==> src/rtl/crc_xor_engine_pkg.sv <==
// Shared constants for the XOR-feedback CRC engine:
// FSM state encoding and common generator polynomials.
package crc_xor_engine_pkg;

   localparam logic [1:0] ST_IDLE = 2'd0;
   localparam logic [1:0] ST_RUN  = 2'd1;
   localparam logic [1:0] ST_DONE = 2'd2;

   localparam logic [7:0]  CRC8_POLY        = 8'h07;
   localparam logic [15:0] CRC16_CCITT_POLY = 16'h1021;

endpackage

==> src/rtl/crc_xor_engine_if.sv <==
// Beat input and result output handshakes of the CRC engine.
// master drives message/consume side, slave is the engine.
interface crc_xor_engine_if #(
   parameter int WIDTH  = 8,
   parameter int DATA_W = 8
);

   logic              START;
   logic              IN_VALID;
   logic              IN_READY;
   logic [DATA_W-1:0] IN_DATA;
   logic              IN_LAST;
   logic              CRC_VALID;
   logic              CRC_READY;
   logic [WIDTH-1:0]  CRC_OUT;
   logic              BUSY;

   modport master (
      output START, IN_VALID, IN_DATA, IN_LAST, CRC_READY,
      input  IN_READY, CRC_VALID, CRC_OUT, BUSY
   );

   modport slave (
      input  START, IN_VALID, IN_DATA, IN_LAST, CRC_READY,
      output IN_READY, CRC_VALID, CRC_OUT, BUSY
   );

endinterface

==> src/rtl/crc_xor_step.sv <==
// One-cycle CRC advance over DATA_W bits, MSB first.
// Pure 2-input XOR network; the techmap target for 74x86 cells.
module crc_xor_step #(
   parameter int               WIDTH  = 8,
   parameter int               DATA_W = 8,
   parameter logic [WIDTH-1:0] POLY   = 8'h07
) (
   input  logic [WIDTH-1:0]  crc,
   input  logic [DATA_W-1:0] data,
   output logic [WIDTH-1:0]  next
);

   logic [WIDTH-1:0] acc;
   logic             fb;

   always_comb begin
      acc = crc;
      fb  = 1'b0;
      for (int i = DATA_W - 1; i >= 0; i--) begin
         fb  = acc[WIDTH-1] ^ data[i];
         acc = {acc[WIDTH-2:0], 1'b0} ^ ({WIDTH{fb}} & POLY);
      end
      next = acc;
   end

endmodule

==> src/rtl/crc_xor_engine.sv <==
// CRC/LFSR engine: IDLE -> RUN (absorb beats) -> DONE (hold result
// until consumed). START in RUN restarts and blocks that cycle's beat.
module crc_xor_engine
   import crc_xor_engine_pkg::*;
#(
   parameter int               WIDTH  = 8,
   parameter int               DATA_W = 8,
   parameter logic [WIDTH-1:0] POLY   = CRC8_POLY,
   parameter logic [WIDTH-1:0] INIT   = '0,
   parameter logic [WIDTH-1:0] XOROUT = '0
) (
   input logic            CLK,
   input logic            RST_N,
   crc_xor_engine_if.slave bus
);

   logic [1:0]       state;
   logic [WIDTH-1:0] crc_reg;
   logic [WIDTH-1:0] crc_next;
   logic [WIDTH-1:0] crc_out;
   logic             crc_valid;
   logic             in_ready;
   logic             accept;

   crc_xor_step #(
      .WIDTH  (WIDTH),
      .DATA_W (DATA_W),
      .POLY   (POLY)
   ) u_step (
      .crc  (crc_reg),
      .data (bus.IN_DATA),
      .next (crc_next)
   );

   assign in_ready = (state == ST_RUN) && !bus.START;
   assign accept   = in_ready && bus.IN_VALID;

   always_ff @(posedge CLK or negedge RST_N) begin
      if (!RST_N) begin
         state     <= ST_IDLE;
         crc_reg   <= INIT;
         crc_out   <= '0;
         crc_valid <= 1'b0;
      end else begin
         case (state)
            ST_IDLE: begin
               if (bus.START) begin
                  crc_reg <= INIT;
                  state   <= ST_RUN;
               end
            end
            ST_RUN: begin
               if (bus.START) begin
                  crc_reg <= INIT;
               end else if (accept) begin
                  crc_reg <= crc_next;
                  if (bus.IN_LAST) begin
                     crc_out   <= crc_next ^ XOROUT;
                     crc_valid <= 1'b1;
                     state     <= ST_DONE;
                  end
               end
            end
            ST_DONE: begin
               if (bus.CRC_READY) begin
                  crc_valid <= 1'b0;
                  state     <= ST_IDLE;
               end
            end
            default: state <= ST_IDLE;
         endcase
      end
   end

   assign bus.IN_READY  = in_ready;
   assign bus.CRC_VALID = crc_valid;
   assign bus.CRC_OUT   = crc_out;
   assign bus.BUSY      = (state != ST_IDLE);

endmodule
==> src/flat_wrapper.sv <==
// flat-port wrapper written by rule: the top's interface ports become plain ports
module crc_xor_engine_flat import crc_xor_engine_pkg::*;
#(
   parameter int               WIDTH  = 8,
   parameter int               DATA_W = 8,
   parameter logic [WIDTH-1:0] POLY   = CRC8_POLY,
   parameter logic [WIDTH-1:0] INIT   = '0,
   parameter logic [WIDTH-1:0] XOROUT = '0
)
  (CLK, RST_N, bus_START, bus_IN_VALID, bus_IN_DATA, bus_IN_LAST, bus_CRC_READY, bus_IN_READY, bus_CRC_VALID, bus_CRC_OUT, bus_BUSY);
  crc_xor_engine_if #(.WIDTH(WIDTH), .DATA_W(DATA_W)) bus_i ();
  input logic CLK;
  input logic RST_N;
  input wire logic [$bits(bus_i.START)-1:0] bus_START;
  input wire logic [$bits(bus_i.IN_VALID)-1:0] bus_IN_VALID;
  input wire logic [$bits(bus_i.IN_DATA)-1:0] bus_IN_DATA;
  input wire logic [$bits(bus_i.IN_LAST)-1:0] bus_IN_LAST;
  input wire logic [$bits(bus_i.CRC_READY)-1:0] bus_CRC_READY;
  output wire logic [$bits(bus_i.IN_READY)-1:0] bus_IN_READY;
  output wire logic [$bits(bus_i.CRC_VALID)-1:0] bus_CRC_VALID;
  output wire logic [$bits(bus_i.CRC_OUT)-1:0] bus_CRC_OUT;
  output wire logic [$bits(bus_i.BUSY)-1:0] bus_BUSY;
  assign bus_i.START = bus_START;
  assign bus_i.IN_VALID = bus_IN_VALID;
  assign bus_i.IN_DATA = bus_IN_DATA;
  assign bus_i.IN_LAST = bus_IN_LAST;
  assign bus_i.CRC_READY = bus_CRC_READY;
  assign bus_IN_READY = bus_i.IN_READY;
  assign bus_CRC_VALID = bus_i.CRC_VALID;
  assign bus_CRC_OUT = bus_i.CRC_OUT;
  assign bus_BUSY = bus_i.BUSY;
  crc_xor_engine #(.WIDTH(WIDTH), .DATA_W(DATA_W), .POLY(POLY), .INIT(INIT), .XOROUT(XOROUT)) u_core (.CLK(CLK), .RST_N(RST_N), .bus(bus_i));
endmodule
==> config.mk <==
export PLATFORM = ihp-sg13g2
export DESIGN_NAME = crc_xor_engine_flat
export DESIGN_NICKNAME = d
export VERILOG_FILES = /design/src/rtl/crc_xor_engine_pkg.sv /design/src/rtl/crc_xor_engine_if.sv /design/src/rtl/crc_xor_step.sv /design/src/rtl/crc_xor_engine.sv /design/src/flat_wrapper.sv
export SDC_FILE = /design/constraint.sdc
export NUM_CORES = 1
export LEC_CHECK = 0
export ABC_AREA = 1
export BUFFER_PORTS_ARGS = -buffer_cell sg13g2_buf_1
export CAP_MARGIN = 30
export CORE_AREA = 30 30 93 96
export DETAILED_ROUTE_END_ITERATION = 12
export DIE_AREA = 0 0 123 126
export PLACE_DENSITY_LB_ADDON = 0.25
export SYNTH_ARGS = -nofsm -noshare
export SYNTH_HDL_FRONTEND = slang
export SYNTH_SLANG_ARGS = --single-unit
==> constraint.sdc <==
create_clock -name CLK -period 0.95 [get_ports CLK]
set_clock_uncertainty 0.1 [all_clocks]
set_input_delay 0.19 -clock CLK [delete_from_list [all_inputs] [get_ports CLK]]
set_output_delay 0.19 -clock CLK [all_outputs]
set_load 0.01 [all_outputs]
==> ihp-sg13g2_excerpts/config.mk <==
# Some lines of ihp-sg13g2/config.mk
# The design's config.mk overrides what is set with ?=.
export DONT_USE_CELLS += \
sg13g2_lgcp_1 \
sg13g2_sighold \
sg13g2_slgcp_1 \
sg13g2_dfrbp_2
export MIN_ROUTING_LAYER    ?= Metal2
export MAX_ROUTING_LAYER    ?= Metal5
==> ihp-sg13g2_excerpts/tech.lef <==
# Some lines of ihp-sg13g2/lef/sg13g2_tech.lef
LAYER Metal2
  TYPE ROUTING ;
  DIRECTION VERTICAL ;
  PITCH 0.48 ;
  WIDTH 0.20 ;
END Metal2
LAYER Metal3
  TYPE ROUTING ;
  DIRECTION HORIZONTAL ;
  PITCH 0.42 ;
  WIDTH 0.20 ;
END Metal3
LAYER Metal4
  TYPE ROUTING ;
  DIRECTION VERTICAL ;
  PITCH 0.48 ;
  WIDTH 0.20 ;
END Metal4
LAYER Metal5
  TYPE ROUTING ;
  DIRECTION HORIZONTAL ;
  PITCH 0.42 ;
  WIDTH 0.20 ;
END Metal5
# Some lines of ihp-sg13g2/lef/sg13g2_stdcell.lef
SITE CoreSite
  CLASS CORE ;
  SIZE 0.48 BY 3.78 ;
END CoreSite
==> ihp-sg13g2_excerpts/setRC.tcl <==
# Some lines of ihp-sg13g2/setRC.tcl
# kohm/um and pF/um, for estimates until the routed wires are extracted.
set_layer_rc -layer Metal2 -resistance 2.53519E-03 -capacitance 1.69121E-04
set_layer_rc -layer Metal3 -resistance 1.54329E-03 -capacitance 1.82832E-04
set_layer_rc -layer Metal4 -resistance 6.31424E-04 -capacitance 1.66454E-04
set_layer_rc -layer Metal5 -resistance 6.84051E-04 -capacitance 8.57431E-05
set_wire_rc -signal -resistance 2.07259E-03 -capacitance 1.73072E-04
set_wire_rc -clock -resistance 2.48603E-03 -capacitance 1.44812E-04
==> ihp-sg13g2_excerpts/cells.lib <==
/* An excerpt, not the whole library; the values are those that the flow read. It holds, for a
   selection of cell families, the type with the most total area after synthesis of run 1. Some
   cells of the worst setup path after layout of run 1 are included. Some of that path's arcs have
   their delay table, in full. Further tables are examples, with their first few index points only.
   Other cells, attributes and tables are omitted. */
/* ihp-sg13g2/lib/sg13g2_stdcell_typ_1p20V_25C.lib */
library (sg13g2_stdcell_typ_1p20V_25C) {
  delay_model : table_lookup;
  capacitive_load_unit (1,pf);
  leakage_power_unit : "1pW";
  time_unit : "1ns";
  voltage_unit : "1V";
  nom_temperature : 25;
  nom_voltage : 1.2;
  operating_conditions (sg13g2_stdcell_typ_1p20V_25C) {
    process : 1;
    temperature : 25;
    voltage : 1.2;
  }
  lu_table_template (TIMING_DELAY_7x7ds1) {
    variable_1 : input_net_transition;
    variable_2 : total_output_net_capacitance;
  }
  power_lut_template (passive_POWER_7x1ds1) {
    variable_1 : input_transition_time;
  }
  cell (sg13g2_dfrbpq_1) {
    area : 48.9888;
    cell_leakage_power : 510.516;
    pin (Q) {
      direction : "output";
      function : "IQ";
    }
    pin (CLK) {
      direction : "input";
      capacitance : 0.00276968;
      internal_power () {
        rise_power (passive_POWER_7x1ds1) {
          index_1 ("0.0186, 0.0966");
          values ( \
            "0.0110468, 0.0106605" \
          );
        }
      }
    }
    pin (D) {
      direction : "input";
      capacitance : 0.00141962;
    }
    pin (RESET_B) {
      direction : "input";
      capacitance : 0.00508666;
    }
    ff (IQ,IQN) {
      clear : "RESET_B'";
      clocked_on : "CLK";
      next_state : "D";
    }
  }
  cell (sg13g2_dfrbpq_2) {
    area : 50.8032;
    pin (Q) {
      direction : "output";
      function : "IQ";
      timing () {
        related_pin : "CLK";
        timing_sense : non_unate;
        timing_type : rising_edge;
        cell_rise (TIMING_DELAY_7x7ds1) {
          index_1 ("0.0186, 0.0966, 0.174, 0.3294, 0.6408, 1.263, 2.5074");
          index_2 ("0.001, 0.0468, 0.078, 0.1296, 0.216, 0.36, 0.6");
          values ( \
            "0.167479, 0.239245, 0.282804, 0.354412, 0.474129, 0.673521, 1.006", \
            "0.205028, 0.276785, 0.320311, 0.392013, 0.511729, 0.711206, 1.04357", \
            "0.230715, 0.302456, 0.345941, 0.417511, 0.537241, 0.736556, 1.0695", \
            "0.269105, 0.340814, 0.384362, 0.455974, 0.575667, 0.774967, 1.10725", \
            "0.3243, 0.396061, 0.439583, 0.511148, 0.630938, 0.830225, 1.16242", \
            "0.400433, 0.47233, 0.515871, 0.587529, 0.707205, 0.906748, 1.23883", \
            "0.502744, 0.575123, 0.618683, 0.690349, 0.810033, 1.00941, 1.34157" \
          );
        }
      }
    }
    pin (CLK) {
      direction : "input";
      capacitance : 0.00277906;
    }
    pin (D) {
      direction : "input";
      capacitance : 0.00142328;
    }
    pin (RESET_B) {
      direction : "input";
      capacitance : 0.00513072;
    }
    ff (IQ,IQN) {
      clear : "RESET_B'";
      clocked_on : "CLK";
      next_state : "D";
    }
  }
  cell (sg13g2_nand2_1) {
    area : 7.2576;
    cell_leakage_power : 81.2456;
    pin (Y) {
      direction : "output";
      function : "!(A*B)";
      timing () {
        related_pin : "A";
        timing_sense : negative_unate;
        timing_type : combinational;
        cell_rise (TIMING_DELAY_7x7ds1) {
          index_1 ("0.0186, 0.0966, 0.174, 0.3294, 0.6408, 1.263, 2.5074");
          index_2 ("0.001, 0.0234, 0.039, 0.0648, 0.108, 0.18, 0.3");
          values ( \
            "0.022718, 0.0868603, 0.130096, 0.20142, 0.320847, 0.520133, 0.85146", \
            "0.0437056, 0.129513, 0.174291, 0.246105, 0.365471, 0.565524, 0.89649", \
            "0.0541793, 0.163308, 0.213434, 0.287968, 0.407899, 0.606988, 0.938816", \
            "0.0673349, 0.215685, 0.278617, 0.36541, 0.493274, 0.695091, 1.0268", \
            "0.0822709, 0.29173, 0.37664, 0.49014, 0.644312, 0.865312, 1.20561", \
            "0.0964593, 0.388683, 0.511224, 0.665425, 0.871485, 1.1448, 1.53076", \
            "0.10454, 0.507495, 0.681373, 0.905076, 1.19194, 1.56387, 2.05647" \
          );
        }
      }
    }
    pin (A) {
      direction : "input";
      capacitance : 0.00288593;
    }
    pin (B) {
      direction : "input";
      capacitance : 0.00297812;
    }
  }
  cell (sg13g2_o21ai_1) {
    area : 9.072;
    cell_leakage_power : 126.64;
    pin (Y) {
      direction : "output";
      function : "!((A1+A2)*B1)";
    }
    pin (A1) {
      direction : "input";
      capacitance : 0.00337155;
    }
    pin (A2) {
      direction : "input";
      capacitance : 0.0033406;
    }
    pin (B1) {
      direction : "input";
      capacitance : 0.00320963;
    }
  }
  cell (sg13g2_xnor2_1) {
    area : 14.5152;
    cell_leakage_power : 194.767;
    pin (Y) {
      direction : "output";
      function : "!(A^B)";
      timing () {
        related_pin : "B";
        timing_sense : non_unate;
        timing_type : combinational;
        cell_rise (TIMING_DELAY_7x7ds1) {
          index_1 ("0.0186, 0.0966, 0.174, 0.3294, 0.6408, 1.263, 2.5074");
          index_2 ("0.001, 0.0234, 0.039, 0.0648, 0.108, 0.18, 0.3");
          values ( \
            "0.04714, 0.18021, 0.270233, 0.418857, 0.667403, 1.08137, 1.77114", \
            "0.0754391, 0.216223, 0.306536, 0.455278, 0.70431, 1.11826, 1.80917", \
            "0.0931871, 0.250497, 0.341779, 0.490536, 0.739384, 1.15429, 1.84316", \
            "0.117208, 0.310498, 0.410206, 0.56315, 0.812356, 1.22616, 1.91621", \
            "0.149833, 0.402467, 0.524303, 0.697577, 0.959387, 1.37655, 2.06584", \
            "0.191337, 0.52849, 0.685582, 0.903255, 1.20989, 1.66133, 2.36013", \
            "0.243792, 0.692733, 0.905899, 1.19166, 1.58563, 2.13011, 2.91259" \
          );
        }
      }
    }
    pin (A) {
      direction : "input";
      capacitance : 0.00562179;
    }
    pin (B) {
      direction : "input";
      capacitance : 0.00508831;
    }
  }
}
* After elaboration in Yosys (flattened, before gate mapping)
Cells that the tools add are included. Widths: inputs -> output; s select.
Word-level totals: bits in registers 19, input bits 14, output and inout bits 11, word-level logic and storage cells 55
Operators by class: equality and inequality tests 8, muxes and demuxes 15, bitwise logic cells 17, reductions and logical operators 11
Operators by type and width (count):
- $xor 8x3->8 | 8
- $mux 8 | 3
- $pmux 8 s2 | 1
- $mux 2 | 5
- $reduce_and 5->1 | 2
- $ne 2x2->1 const B | 4
- $xor 1x1->1 | 8
- $pmux 2 s3 | 1
- $reduce_bool 2->1 | 3
- $mux 1 | 4
- $reduce_and 4->1 | 1
- $ne 3x2->1 const B | 1
- $reduce_and 3->1 | 1
- $eq 2x1->1 const B | 1
- $eq 2x2->1 const B | 1
- $logic_and 1x1->1 | 2
- $logic_not 2->1 | 1
- $ne 2x1->1 const B | 1
- $pmux 1 s2 | 1
- $logic_not 1->1 | 1
- $not 1->1 | 1

* Depth between registers and ports, before layout
Gate-level depths: netlist of run 1.
depth after elaboration 19, mapped depth 10, mapped depth without buffers 10

* Modules after synthesis
A second synthesis of run 1 with hierarchy kept.
Unflattened totals: cells, all modules 133, area total of the unflattened synthesis 1986.8 µm²
Modules (own cells, without submodules):
- crc_xor_engine | times used 1, cells each 96, area each 1569.5 µm², seq. area each 930.8 µm²
- crc_xor_step | times used 1, cells each 37, area each 417.3 µm², seq. area each 0.0 µm²

* Worst setup path after synthesis of run 1
No wires, ideal clock.
path type register to register, start point reg u_core.state[0], end point reg u_core.crc_out[1] (netlist: u_core.bus.CRC_OUT[1]), library setup time 0.123 ns, arrival 0.834 ns, path slack -0.107 ns, stages on the path, launching flop included 10, buffers on the path 0, cells stage by stage dfrbpq_1 -> inv_2 -> nor2_2 -> inv_1 -> nor2_2 -> nand2_2 -> inv_4 -> nand2_2 -> inv_2 -> mux2_2
Between the ends: cells in the longest elaborated chain, start to end 4
Ends and longest elaborated chain:
- start, declared | line crc_xor_engine.sv:17 | logic [1:0] state;
- start signal, assigned | line crc_xor_engine.sv:40 | state <= ST_IDLE;
- start signal, assigned | line crc_xor_engine.sv:49 | state <= ST_RUN;
- start signal, assigned | line crc_xor_engine.sv:60 | state <= ST_DONE;
- $eq 2x1->1 | line crc_xor_engine.sv:35 | assign in_ready = (state == ST_RUN) && !bus.START;
- $logic_and 1x1->1 | line crc_xor_engine.sv:35
- via bus_IN_READY | line flat_wrapper.sv:19 | output wire logic [$bits(bus_i.IN_READY)-1:0] bus_IN_READY;
- $logic_and 1x1->1 | line crc_xor_engine.sv:36 | assign accept = in_ready && bus.IN_VALID;
- $reduce_and 4->1 (no line)
- end signal, assigned | line crc_xor_engine.sv:58 | crc_out <= crc_next ^ XOROUT;
- end, declared | line crc_xor_engine.sv:20 | logic [WIDTH-1:0] crc_out;
The timed path passes the listed nets, and every way through them passes these cells. A chain may end at the register's enable or synchronous reset.

* Worst setup path after layout of run 1
start point reg u_core.crc_reg[7], end point reg u_core.crc_out[2] (netlist: u_core.bus.CRC_OUT[2])
Between the ends: cells in the longest elaborated chain, start to end 10, elaborated cells on any way between the ends 11
Ends and longest elaborated chain:
- start, declared | line crc_xor_engine.sv:18 | logic [WIDTH-1:0] crc_reg;
- start signal, assigned | line crc_xor_engine.sv:56 | crc_reg <= crc_next;
- $xor 1x1->1 * | line crc_xor_step.sv:20 | fb = acc[WIDTH-1] ^ data[i];
- $xor 8x3->8 * (6 in a row) | line crc_xor_step.sv:21 | acc = {acc[WIDTH-2:0], 1'b0} ^ ({WIDTH{fb}} & POLY);
- $xor 1x1->1 / $xor 8x3->8 (equally long branches) | line crc_xor_step.sv:20, crc_xor_step.sv:21
- $xor 8x3->8 * (2 in a row) | line crc_xor_step.sv:21
Every way passes the cells marked *; elsewhere a longest branch is shown, timed or not.

* Cells and area after synthesis of run 1, for the excerpt's cell types
Cells by type:
- dfrbpq_1 | count 19, total area 930.8 µm²
- xnor2_1 | count 10, total area 145.2 µm²
- nand2_1 | count 19, total area 137.9 µm²
- o21ai_1 | count 13, total area 117.9 µm²
- other types (13) | count 42, total area 449.9 µm²
- all cells | count 103, total area 1781.7 µm²

* Slew, load and delay along the final worst setup path of run 1
Loads are pin plus wire capacitance. Wire resistance can move a delay away from a plain table lookup.
Launch: path type register to register, launch clock arrival 0.1866 ns
Arc by arc:
- dfrbpq_2 | timing arc CLK->Q, transitions rise->rise, wire delay to the input 0.0000 ns, slew at the input 0.0515 ns, fanout 3, output load 0.0211 pF, cell delay 0.2146 ns
- xnor2_1 | timing arc B->Y, transitions rise->rise, wire delay to the input 0.0004 ns, slew at the input 0.0549 ns, fanout 2, output load 0.0153 pF, cell delay 0.1477 ns
- xnor2_1 | timing arc A->Y, transitions rise->rise, wire delay to the input 0.0001 ns, slew at the input 0.1530 ns, fanout 3, output load 0.0102 pF, cell delay 0.1534 ns
- nand3_1 | timing arc B->Y, transitions rise->fall, wire delay to the input 0.0000 ns, slew at the input 0.1234 ns, fanout 2, output load 0.0120 pF, cell delay 0.1581 ns
- nand3_1 | timing arc B->Y, transitions fall->rise, wire delay to the input 0.0001 ns, slew at the input 0.1263 ns, fanout 2, output load 0.0082 pF, cell delay 0.0907 ns
- nand3_1 | timing arc B->Y, transitions rise->fall, wire delay to the input 0.0001 ns, slew at the input 0.0670 ns, fanout 1, output load 0.0048 pF, cell delay 0.0934 ns
- nand2_1 | timing arc A->Y, transitions fall->rise, wire delay to the input 0.0000 ns, slew at the input 0.0668 ns, fanout 1, output load 0.0042 pF, cell delay 0.0468 ns
End of the path: arrival 1.0920 ns, data required time 0.9304 ns, path slack -0.1616 ns

==> flow_summary.yaml, run 1 <==
setup_path:
  rrSetupSlack_ns: -0.16
  cp_common_cell: "nand3_1"
  start_kind: "register"
  critical_path.max_fanout: 3
  critical_path.top_delay_family: "simple AND/OR/NAND/NOR gates"
  crit_path_end_kind: "register"
  crit_arrival_ns: 1.09
  slowest_delay_ns: 0.21
  path_class: "register to register"
  cp.required_ns: 0.93
  crit_buf_inv: 0
  cp_slowest_cell: "dfrbpq_2"
  crit_chain: "xnor2_1 > xnor2_1 > nand3_1 > nand3_1 > nand3_1 > nand2_1"
timing:
  hold_viol_final: 0
  setup_viol: 20
  slew-limit-headroom: 0.927
  finalCritPeriodShare: 1.17
  rsz0062_at_grt: "yes"
  setup_ws_ns: -0.162
  fmax_ghz: 0.900
  min_period_ns: 1.11
  drv_fanout: 0
  drv_slew: 0
  setup_tns_ns: -1.68
  worst_slew_pin_slew_ns: 0.184
global_route:
  top_usage_layer: "Metal2"
  grt_pass1_wl_mm: 5.77
  grt_max_degree: 9
  grt_pass1_vias: 936
  antenna_found_initial: 0
  metal4_usage: 0
  grt_overflow: 0
  grt.metal3_usage: 0.0543
  gr-usage-metal2: 0.0852
  grtUsageTotal: 0.0339
floorplanning:
  dieArea_um2: 15500
  fp.dieH_um: 126
  die_w_um: 123
  initial_utilization: 0.444
  core_area_um2: 4010
  fp-row-count: 17
  tap_cells: 0
  ios: 25
route:
  ant_nets: 0
  num_vias: 864
  dr.pass1.iters: 4
  via_per_inst: 5.05
  totalWireLength_mm: 3.62
  drt-initial-drc-count: 30
  drc: 0
  wl_per_cell_um: 21.2
place:
  dpl_cell_area_um2: 2190
  port_buffers: 24
  gp_congestion: 0.483
  dpl.hpwl_mm: 2.85
synth:
  avgSynthCellArea_um2: 17.3
  ys_types: 17
  syn-num-nets: 117
  synth_seq_cells: 19
  syn_area_um2: 1780
  yosysWarnings: 1
  yosysSeqAreaShare: 0.522
  synthCells: 103
clock_network:
  clk_pin_slew_ns: 0.06
  cts_tree: "done"
  htreeDepth: 2
  cts_buffers: 5
  root_buffer: "buf_2"
  cts.sinks: 19
  insertion_delay_ns: 0.20
  cts_buffer_depth: 2
layout:
  final_layout_size_suffix_gt1_frac: 0.240
  fillers: 237
  final_cell_area_um2: 2370
  regArea_um2: 945
  multi_input_area_um2: 780
  fin_nets: 184
  num_antenna_cells: 0
  syn_to_final_growth_pct: 33.2
min_path:
  min_path_type: "input pin to register"
status:
  violations: "negative setup slack"
  status: "finished with violations"
power:
  vdd_ir_drop_max_mv: 15.4
  power_density_nw_per_um2: 1470
  power.leakage_nw: 112
flow_run:
  maxCapViolCount: 0
## what timing repair did
item	CTS	global route
hold buffers	0	0
endpoints found under the setup margin	20	21
pin swaps	14	16
setup buffers	14	4
gates resized for setup	9	8
## cell usage after synthesis (all sizes together)
master	number	share of area
dfrbpq	19	0.52
xor2	8	0.065
nand2b	2	0.016
a22oi	2	0.012
buf	1	0.0081
xnor2	10	0.081
nand2	24	0.11
nor2	3	0.016
mux2	3	0.032
o21ai	13	0.066
inv	12	0.042
nand3	6	0.031
## power breakdown
part	total (W)	internal (W)	switching (W)
Combinational	0.00148	0.000702	0.000779
Sequential	0.00170	0.00157	0.000125
Clock	0.000304	0.000131	0.000173
Total	0.00348	0.00241	0.00108
## stage by stage
stage / power, W / setup slack [ns] / util / cells / hold slack (ns)
finish: 0.00348 / -0.162 / 0.592 / 171 / 0.0657
global route: 0.00373 / -0.227 / 0.592 / 171 / 0.0523
CTS: 0.00347 / -0.151 / 0.590 / 173 / 0.0524
detailed placement: 0.00306 / -0.221 / 0.545 / 153 / 0.179
global placement: 0.00303 / -0.194 / 0.545 / 153 / 0.175
floorplan: 0.00256 / -0.0898 / - / 103 / 0.169
## cell families (layout without fill, tap and decap cells)
group,after synthesis,in the layout,share of synthesized area
AOI/OAI and AO/OA,15,15,0.0784
xor gates and xnor gates,18,18,0.147
and+or+nand+nor,35,35,0.171
muxes,3,3,0.0316
DFF,19,19,0.522
buffers and inverters,13,81,0.0499
## metal layers
layer / share of wire / vias to the layer above / wire length, µm
Metal2: 0.55 / 375 / 1980
Metal4: 0.025 / 0 / 92
Metal5: 0 / - / 0
Metal3: 0.43 / 12 / 1540
Metal1: - / 477 / -
## layout by cell type (no fill, tap or decap), drive strengths merged
cell	count
xnor2	10
dfrbpq	19
nand2b	2
nand3	6
mux2	3
nor2	3
o21ai	13
inv	13
a22oi	2
xor2	8
buf	68
nand2	24
## area by class of cell
class,instances,share of cell area
repair buffers,61,0.212
multi-input cells,71,0.329
inverters,12,0.0336
clock inverters,1,0.00229
clock buffers,7,0.0252
flip-flops and latches,19,0.398
## path summary, 6_finish.rpt
kind,from,to,depth (start not counted)
setup / recovery,u_core.crc_reg[7],u_core.bus.CRC_OUT[2],6
max in group asynchronous,RST_N,u_core.bus.CRC_OUT[6],2
min in group asynchronous,RST_N,u_core.bus.CRC_OUT[4],1
hold reg to reg,u_core.bus.CRC_OUT[6],u_core.bus.CRC_OUT[6],2
setup reg to reg,u_core.crc_reg[7],u_core.bus.CRC_OUT[2],6
hold / removal,bus_CRC_READY,u_core.state[1],2
Note: power is estimated with default switching activity, not from simulation.
==> run 2, diff against run 1 <==
--- a/config.mk
+++ b/config.mk
@@ -5,7 +5,6 @@
 export SDC_FILE = /design/constraint.sdc
 export NUM_CORES = 1
 export LEC_CHECK = 0
-export ABC_AREA = 1
 export BUFFER_PORTS_ARGS = -buffer_cell sg13g2_buf_1
 export CAP_MARGIN = 30
 export CORE_AREA = 30 30 93 96
==> run 2 against run 1 <==
Compared with the run above: the flow still finishes with violations (negative setup slack); sequential share of layout area down 1.6 points; total power fell by 3.2%; sequential cell count is the same; non-clock buffer count up 5; routed wire length down 0.66%; core utilization is 1.9 points higher; synthesized area increased by 1.0%; count of clock-buffer cells in the layout stayed put; worst hold slack worse by 0.026 ns; largest cell class unchanged; highest routed layer is now Metal5.
==> flow_summary.yaml, run 2 <==
status:
  status: "finished with violations"
  violations: "negative setup slack"
layout:
  final_common_cell: "buf_1"
  syn_to_final_growth_pct: 36.2
  layout_common_cells: "52 x buf_1, 25 x xnor2_1, 16 x o21ai_1, 16 x buf_2, 16 x dfrbpq_1"
  fin_util: 0.611
  num_antenna_cells: 0
  fin_nets: 187
  final_layout_size_suffix_gt1_frac: 0.178
  fillers: 221
route:
  drc: 0
  wl_per_cell_um: 20.7
  dr.pass1.iters: 4
  drt-initial-drc-count: 45
  num_vias: 875
  totalWireLength_mm: 3.59
  ant_nets: 0
  via_per_inst: 5.03
setup_path:
  worstRegToRegCells: 6
  start_kind: "register"
  crit_arrival_ns: 1.07
  path_class: "register to register"
  crit_path_end_kind: "register"
  crit_chain: "xnor2_1 > xnor2_1 > buf_2 > xor2_1 > a21oi_2 > o21ai_1"
  cp_slowest_cell: "dfrbpq_1"
  r2r-end: "u_core.crc_reg[1]"
  cp_common_cell: "xnor2_1"
  slowest_delay_ns: 0.20
  critical_path.max_fanout: 4
  cp.required_ns: 0.93
  timing.rr.start: "u_core.crc_reg[6]"
  rrSetupSlack_ns: -0.14
clock_network:
  insertion_delay_ns: 0.20
  htreeDepth: 2
  root_buffer: "buf_2"
  cts.sinks: 19
  cts_buffers: 5
  clk_pin_slew_ns: 0.07
  cts-hold-fix-buffers: 0
  cts_buffer_depth: 2
  cts_tree: "done"
min_path:
  hold_start: "bus_CRC_READY"
  hold_depth: 2
  holdPathEnd: "u_core.bus.CRC_VALID"
  min_path_type: "input pin to register"
place:
  port_buffers: 24
  dpl.hpwl_mm: 2.86
  gp_congestion: 0.490
synth:
  synth_seq_cells: 19
  synth_most_common_cell: "xnor2_1"
  syn_area_um2: 1800
  synth-main-ff-cell: "dfrbpq_1"
  yosysSeqAreaShare: 0.517
  yosysWarnings: 1
  synth_area_leaders: "dfrbpq_1 52%, xnor2_1 20%, o21ai_1 8.1%"
  ys_types: 17
  synthCells: 102
  netlist.area_leader.share: 0.517
  syn-num-nets: 116
  avgSynthCellArea_um2: 17.6
  yosysTopAreaCell: "dfrbpq_1"
  netlist_top_cells_count: "25 x xnor2_1, 19 x dfrbpq_1, 16 x nand2_1, 16 x o21ai_1, 5 x nor2b_1"
global_route:
  grt_max_degree: 9
  grt_pass1_vias: 956
  grt_overflow: 0
  grtUsageTotal: 0.0343
  antenna_found_initial: 0
  grt_pass1_wl_mm: 5.80
power:
  power_w: 0.00337
  vdd_ir_drop_max_mv: 10.1
  power.leakage_nw: 111
  power_density_nw_per_um2: 1380
floorplanning:
  die_w_um: 123
  core_area_um2: 4010
  tap_cells: 0
  fp-row-count: 17
  ios: 25
  fp.dieH_um: 126
  dieArea_um2: 15500
  initial_utilization: 0.449
timing:
  setup_viol: 16
  setup_tns_ns: -1.22
  drv_fanout: 0
  drv_slew: 0
  rsz0062_at_grt: "yes"
  fmax_ghz: 0.918
  min_period_ns: 1.09
  worst_slew_pin_slew_ns: 0.173
  setup_ws_ns: -0.140
  slew-limit-headroom: 0.931
  hold_viol_final: 0
  finalCritPeriodShare: 1.15
flow_run:
  maxCapViolCount: 0
==> run 2: report_power, final <==
| part | internal (W) | switching (W) | total [W] |
|---|---|---|---|
| clock | 0.000131 | 0.000179 | 0.000310 |
| combinational | 0.000730 | 0.000733 | 0.00146 |
| sequential | 0.00150 | 0.0000960 | 0.00160 |
==> run 2: metal layers <==
layer   vias up  wire (µm)  part of all wire  GRT usage
Metal3       10       1530              0.43     0.0547
Metal5        -         19            0.0053          0
Metal4        3         39             0.011          0
Metal1      493          -                 -          -
Metal2      369       2000              0.56     0.0863
==> run 2: final cells by class <==
type	count	area [µm²]	share of cell area
inverter	3	16.3	0.00666
timing repair buffer	66	572	0.233
multi-input combinational	78	862	0.352
sequential	19	936	0.382
clock buffer	7	59.9	0.0244
clock inverter	1	5.44	0.00222
==> run 2: worst max-delay path by stage <==
stage                            startpoint                 to  slack, ns  cells after the start
after floorplan              bus_IN_DATA[6]  u_core.crc_reg[2]      -0.22                      5
after global placement       bus_IN_DATA[6]  u_core.crc_reg[2]      -0.21                      6
after detailed placement     bus_IN_DATA[6]  u_core.crc_reg[2]      -0.24                      6
after CTS                 u_core.crc_reg[6]  u_core.crc_reg[2]      -0.13                      6
after global routing      u_core.crc_reg[6]  u_core.crc_reg[1]      -0.25                      6
final                     u_core.crc_reg[6]  u_core.crc_reg[1]      -0.14                      6
==> run 2: worst max-delay path, delay by kind of cell, from the launching register on <==
kind / cells / cell delay (ns)
compound gates: 2 / 0.16
flops: 1 / 0.20
buf+inv: 1 / 0.11
xor+xnor: 3 / 0.39
==> run 2: cell families (layout without fill, tap and decap cells) <==
| logic type | count (synthesis) | after routing | share of synthesized area |
|---|---|---|---|
| buffers and inverters | 5 | 77 | 0.0192 |
| AND/OR/NAND/NOR | 29 | 29 | 0.130 |
| XOR/XNOR | 27 | 27 | 0.218 |
| flip-flops | 19 | 19 | 0.517 |
| AO/OA/AOI/OAI | 22 | 22 | 0.116 |
==> run 2: timing repair <==
| item | 4_1_cts | 5_1_grt |
|---|---|---|
| setup endpoints to repair | 17 | 21 |
| setup buffers | 11 | 3 |
| pin swaps | 16 | 16 |
| resized for setup | 8 | 9 |
==> run 2: through the flow <==
stage | hold WS, ns | instances | cell area [µm²] | worst slack (ns)
after global routing | 0.0305 | 174 | 2450 | -0.247
after detailed placement | 0.175 | 153 | 2220 | -0.239
final | 0.0398 | 174 | 2450 | -0.140
after global placement | 0.171 | 153 | 2220 | -0.211
after CTS | 0.0316 | 172 | 2380 | -0.127
after floorplan | 0.159 | 102 | 1830 | -0.219
==> run 3, diff against run 2 <==
--- a/config.mk
+++ b/config.mk
@@ -5,12 +5,14 @@
 export SDC_FILE = /design/constraint.sdc
 export NUM_CORES = 1
 export LEC_CHECK = 0
+export ABC_AREA = 1
 export BUFFER_PORTS_ARGS = -buffer_cell sg13g2_buf_1
 export CAP_MARGIN = 30
-export CORE_AREA = 30 30 93 96
+export CORE_MARGIN = 30
+export CORE_UTILIZATION = 49
 export DETAILED_ROUTE_END_ITERATION = 12
-export DIE_AREA = 0 0 123 126
 export PLACE_DENSITY_LB_ADDON = 0.25
 export SYNTH_ARGS = -nofsm -noshare
 export SYNTH_HDL_FRONTEND = slang
+export SYNTH_HIERARCHICAL = 1
 export SYNTH_SLANG_ARGS = --single-unit
==> run 3 against run 2 <==
Compared with the run above: sequential cell count unchanged; critical endpoint is now u_core/crc_reg[1]; the run still ends with negative setup slack unresolved; first-iteration DRC count rose by 38%; largest power group is now combinational logic; synthesized cell count is 30% higher; clock power is 3% higher; largest cell class is now multi-input gates; routed wire length increased by 21%.
==> flow_summary.yaml, run 3 <==
synth:
  synth-main-ff-cell: "dfrbpq_1"
  avgSynthCellArea_um2: 14.9
  syn-num-nets: 147
  synth_most_common_cell: "nand2_1"
  synthCells: 133
  synth_area_leaders: "dfrbpq_1 47%, nand2_1 13%, xnor2_1 8.8%"
  yosysWarnings: 5
  synth_seq_cells: 19
  synth_xor_area_frac: 0.132
  netlist.area_leader.share: 0.468
  yosysSeqAreaShare: 0.468
  ys_types: 20
  yosys.area_share.simple: 0.288
  synth_comb_area_leader: "simple AND/OR/NAND/NOR gates"
  muxShareOfSynthArea: 0
  syn_area_um2: 1990
  netlist_top_cells_count: "35 x nand2_1, 19 x dfrbpq_1, 12 x inv_1, 12 x xnor2_1"
  synth_compound_area_frac: 0.0502
  yosysTopAreaCell: "dfrbpq_1"
timing:
  min_period_ns: 1.21
  drv_fanout: 0
  fmax_ghz: 0.825
  setup_tns_ns: -3.21
  rsz0062_at_grt: "yes"
  hold_viol_final: 0
  slew-limit-headroom: 0.943
  setup_viol: 18
  setup_ws_ns: -0.262
  finalCritPeriodShare: 1.28
  drv_slew: 0
  worst_slew_pin_slew_ns: 0.143
global_route:
  grtUsageTotal: 0.0396
  grt_overflow: 0
  grt_max_degree: 9
  antenna_found_initial: 0
  grt_pass1_wl_mm: 6.77
  grt_pass1_vias: 1060
layout:
  final_layout_size_suffix_gt1_frac: 0.228
  final_common_cell: "buf_1"
  fillers: 201
  syn_to_final_growth_pct: 32.9
  fin_nets: 215
  num_antenna_cells: 0
  layout_common_cells: "51 x buf_1, 22 x nand2_1, 16 x buf_2"
route:
  num_vias: 1071
  totalWireLength_mm: 4.34
  drt-initial-drc-count: 62
  via_per_inst: 5.30
  drc: 0
  wl_per_cell_um: 21.5
  dr.pass1.iters: 4
  ant_nets: 0
clock_network:
  insertion_delay_ns: 0.20
  root_buffer: "buf_2"
  cts-hold-fix-buffers: 0
  htreeDepth: 2
  cts_tree: "done"
  cts_buffers: 5
  cts.sinks: 19
  clk_pin_slew_ns: 0.07
  cts_buffer_depth: 2
floorplanning:
  core_area_um2: 3830
  tap_cells: 0
  fp-row-count: 16
  dieArea_um2: 15300
  die_w_um: 124
  fp.dieH_um: 124
  ios: 25
  initial_utilization: 0.518
power:
  p_sw_w: 0.00113
  swShare: 0.311
  internal-power_w: 0.00250
  power_density_nw_per_um2: 1370
  pwr-share-seq: 0.448
  power_w: 0.00363
  p_comb_frac: 0.464
  clkPwrFrac: 0.088
  vdd_ir_drop_max_mv: 10.2
  power.leakage_nw: 89.6
setup_path:
  critical_path.max_fanout: 3
  crit_path_end: "u_core/crc_reg[1]"
  start_kind: "register"
  cp_common_cell: "xnor2_1"
  rrSetupSlack_ns: -0.26
  r2r-end: "u_core/crc_reg[1]"
  cp_slowest_cell: "dfrbpq_2"
  crit_chain: "xnor2_1 > xnor2_1 > inv_1 > nand3_1 > buf_1 > nand2_2 > nor2b_1 > nand2_1 > o21ai_1"
  slowest_delay_ns: 0.21
  crit_path_end_kind: "register"
  timing.rr.start: "u_core/crc_reg[7]"
  path_class: "register to register"
  crit_arrival_ns: 1.19
  cp.required_ns: 0.93
  worstRegToRegCells: 9
  critPathLaunch: "u_core/crc_reg[7]"
status:
  status: "finished with violations"
  violations: "negative setup slack"
flow_run:
  maxCapViolCount: 0
place:
  dpl.hpwl_mm: 3.28
  port_buffers: 24
  gp_congestion: 0.519
min_path:
  min_path_type: "input pin to register"
## run 3: critical path: cells and delay by family, from the launching register on
family / cells / cell delay [ns]
xor+xnor: 2 / 0.29
simple gates: 4 / 0.29
flops: 1 / 0.21
buf+inv: 2 / 0.17
compound gates: 1 / 0.04
## run 3: cells by family after synthesis
| family | Yosys count |
|---|---|
| AOI/OAI and AO/OA | 11 |
| DFF | 19 |
| xor gates and xnor gates | 18 |
| buffers and inverters | 18 |
| and+or+nand+nor | 67 |
## run 3: layer usage
| metal | up-vias | wire length [µm] | global-route usage |
|---|---|---|---|
| Metal1 | 577 | - | - |
| Metal2 | 469 | 2450 | 0.107 |
| Metal3 | 25 | 1800 | 0.0575 |
| Metal4 | 0 | 94 | 0 |
| Metal5 | - | 0 | 0 |
## run 3: worst min-delay path by stage
stage                           from                    end  slack (ns)  depth (start not counted)
3_3_place_gp   u_core/bus.CRC_OUT[5]  u_core/bus.CRC_OUT[5]        0.17                          2
3_5_place_dp   u_core/bus.CRC_OUT[5]  u_core/bus.CRC_OUT[5]        0.18                          2
2_1_floorplan          bus_CRC_READY        u_core/state[1]        0.17                          1
6_report               bus_CRC_READY        u_core/state[1]        0.06                          2
5_1_grt                bus_CRC_READY        u_core/state[1]        0.05                          2
4_1_cts                bus_CRC_READY        u_core/state[1]        0.05                          2
## run 3: cell type report
type	instances	area (µm²)	share of cell area
Inverter	13	76.2	0.0289
Sequential cell	19	940	0.356
Multi-Input combinational cell	96	989	0.375
Timing Repair Buffer	66	570	0.216
Clock inverter	1	5.44	0.00206
Clock buffer	7	59.9	0.0227
## run 3: stage by stage
step,area (µm²),instances,hold slack [ns],utilization,setup WS [ns]
finish,2640,202,0.0569,0.689,-0.262
global placement,2410,180,0.174,0.629,-0.274
detailed placement,2410,180,0.180,0.629,-0.342
global route,2640,202,0.0484,0.689,-0.347
floorplan,2030,133,0.171,-,-0.169
CTS,2570,197,0.0513,0.672,-0.248
## run 3: repair_timing
action / CTS / global route
resized for setup: 8 / 7
setup buffers: 9 / 5
pin swaps: 15 / 21
setup endpoints to repair: 17 / 21
## run 3: power groups by stage
stage | registers (W) | logic, W | clock network, W
2_1_floorplan | 0.00166 | 0.000895 | 0
3_3_place_gp | 0.00163 | 0.00137 | 0
3_5_place_dp | 0.00165 | 0.00142 | 0
4_1_cts | 0.00163 | 0.00156 | 0.000327
5_1_grt | 0.00165 | 0.00183 | 0.000361
6_report | 0.00162 | 0.00168 | 0.000318
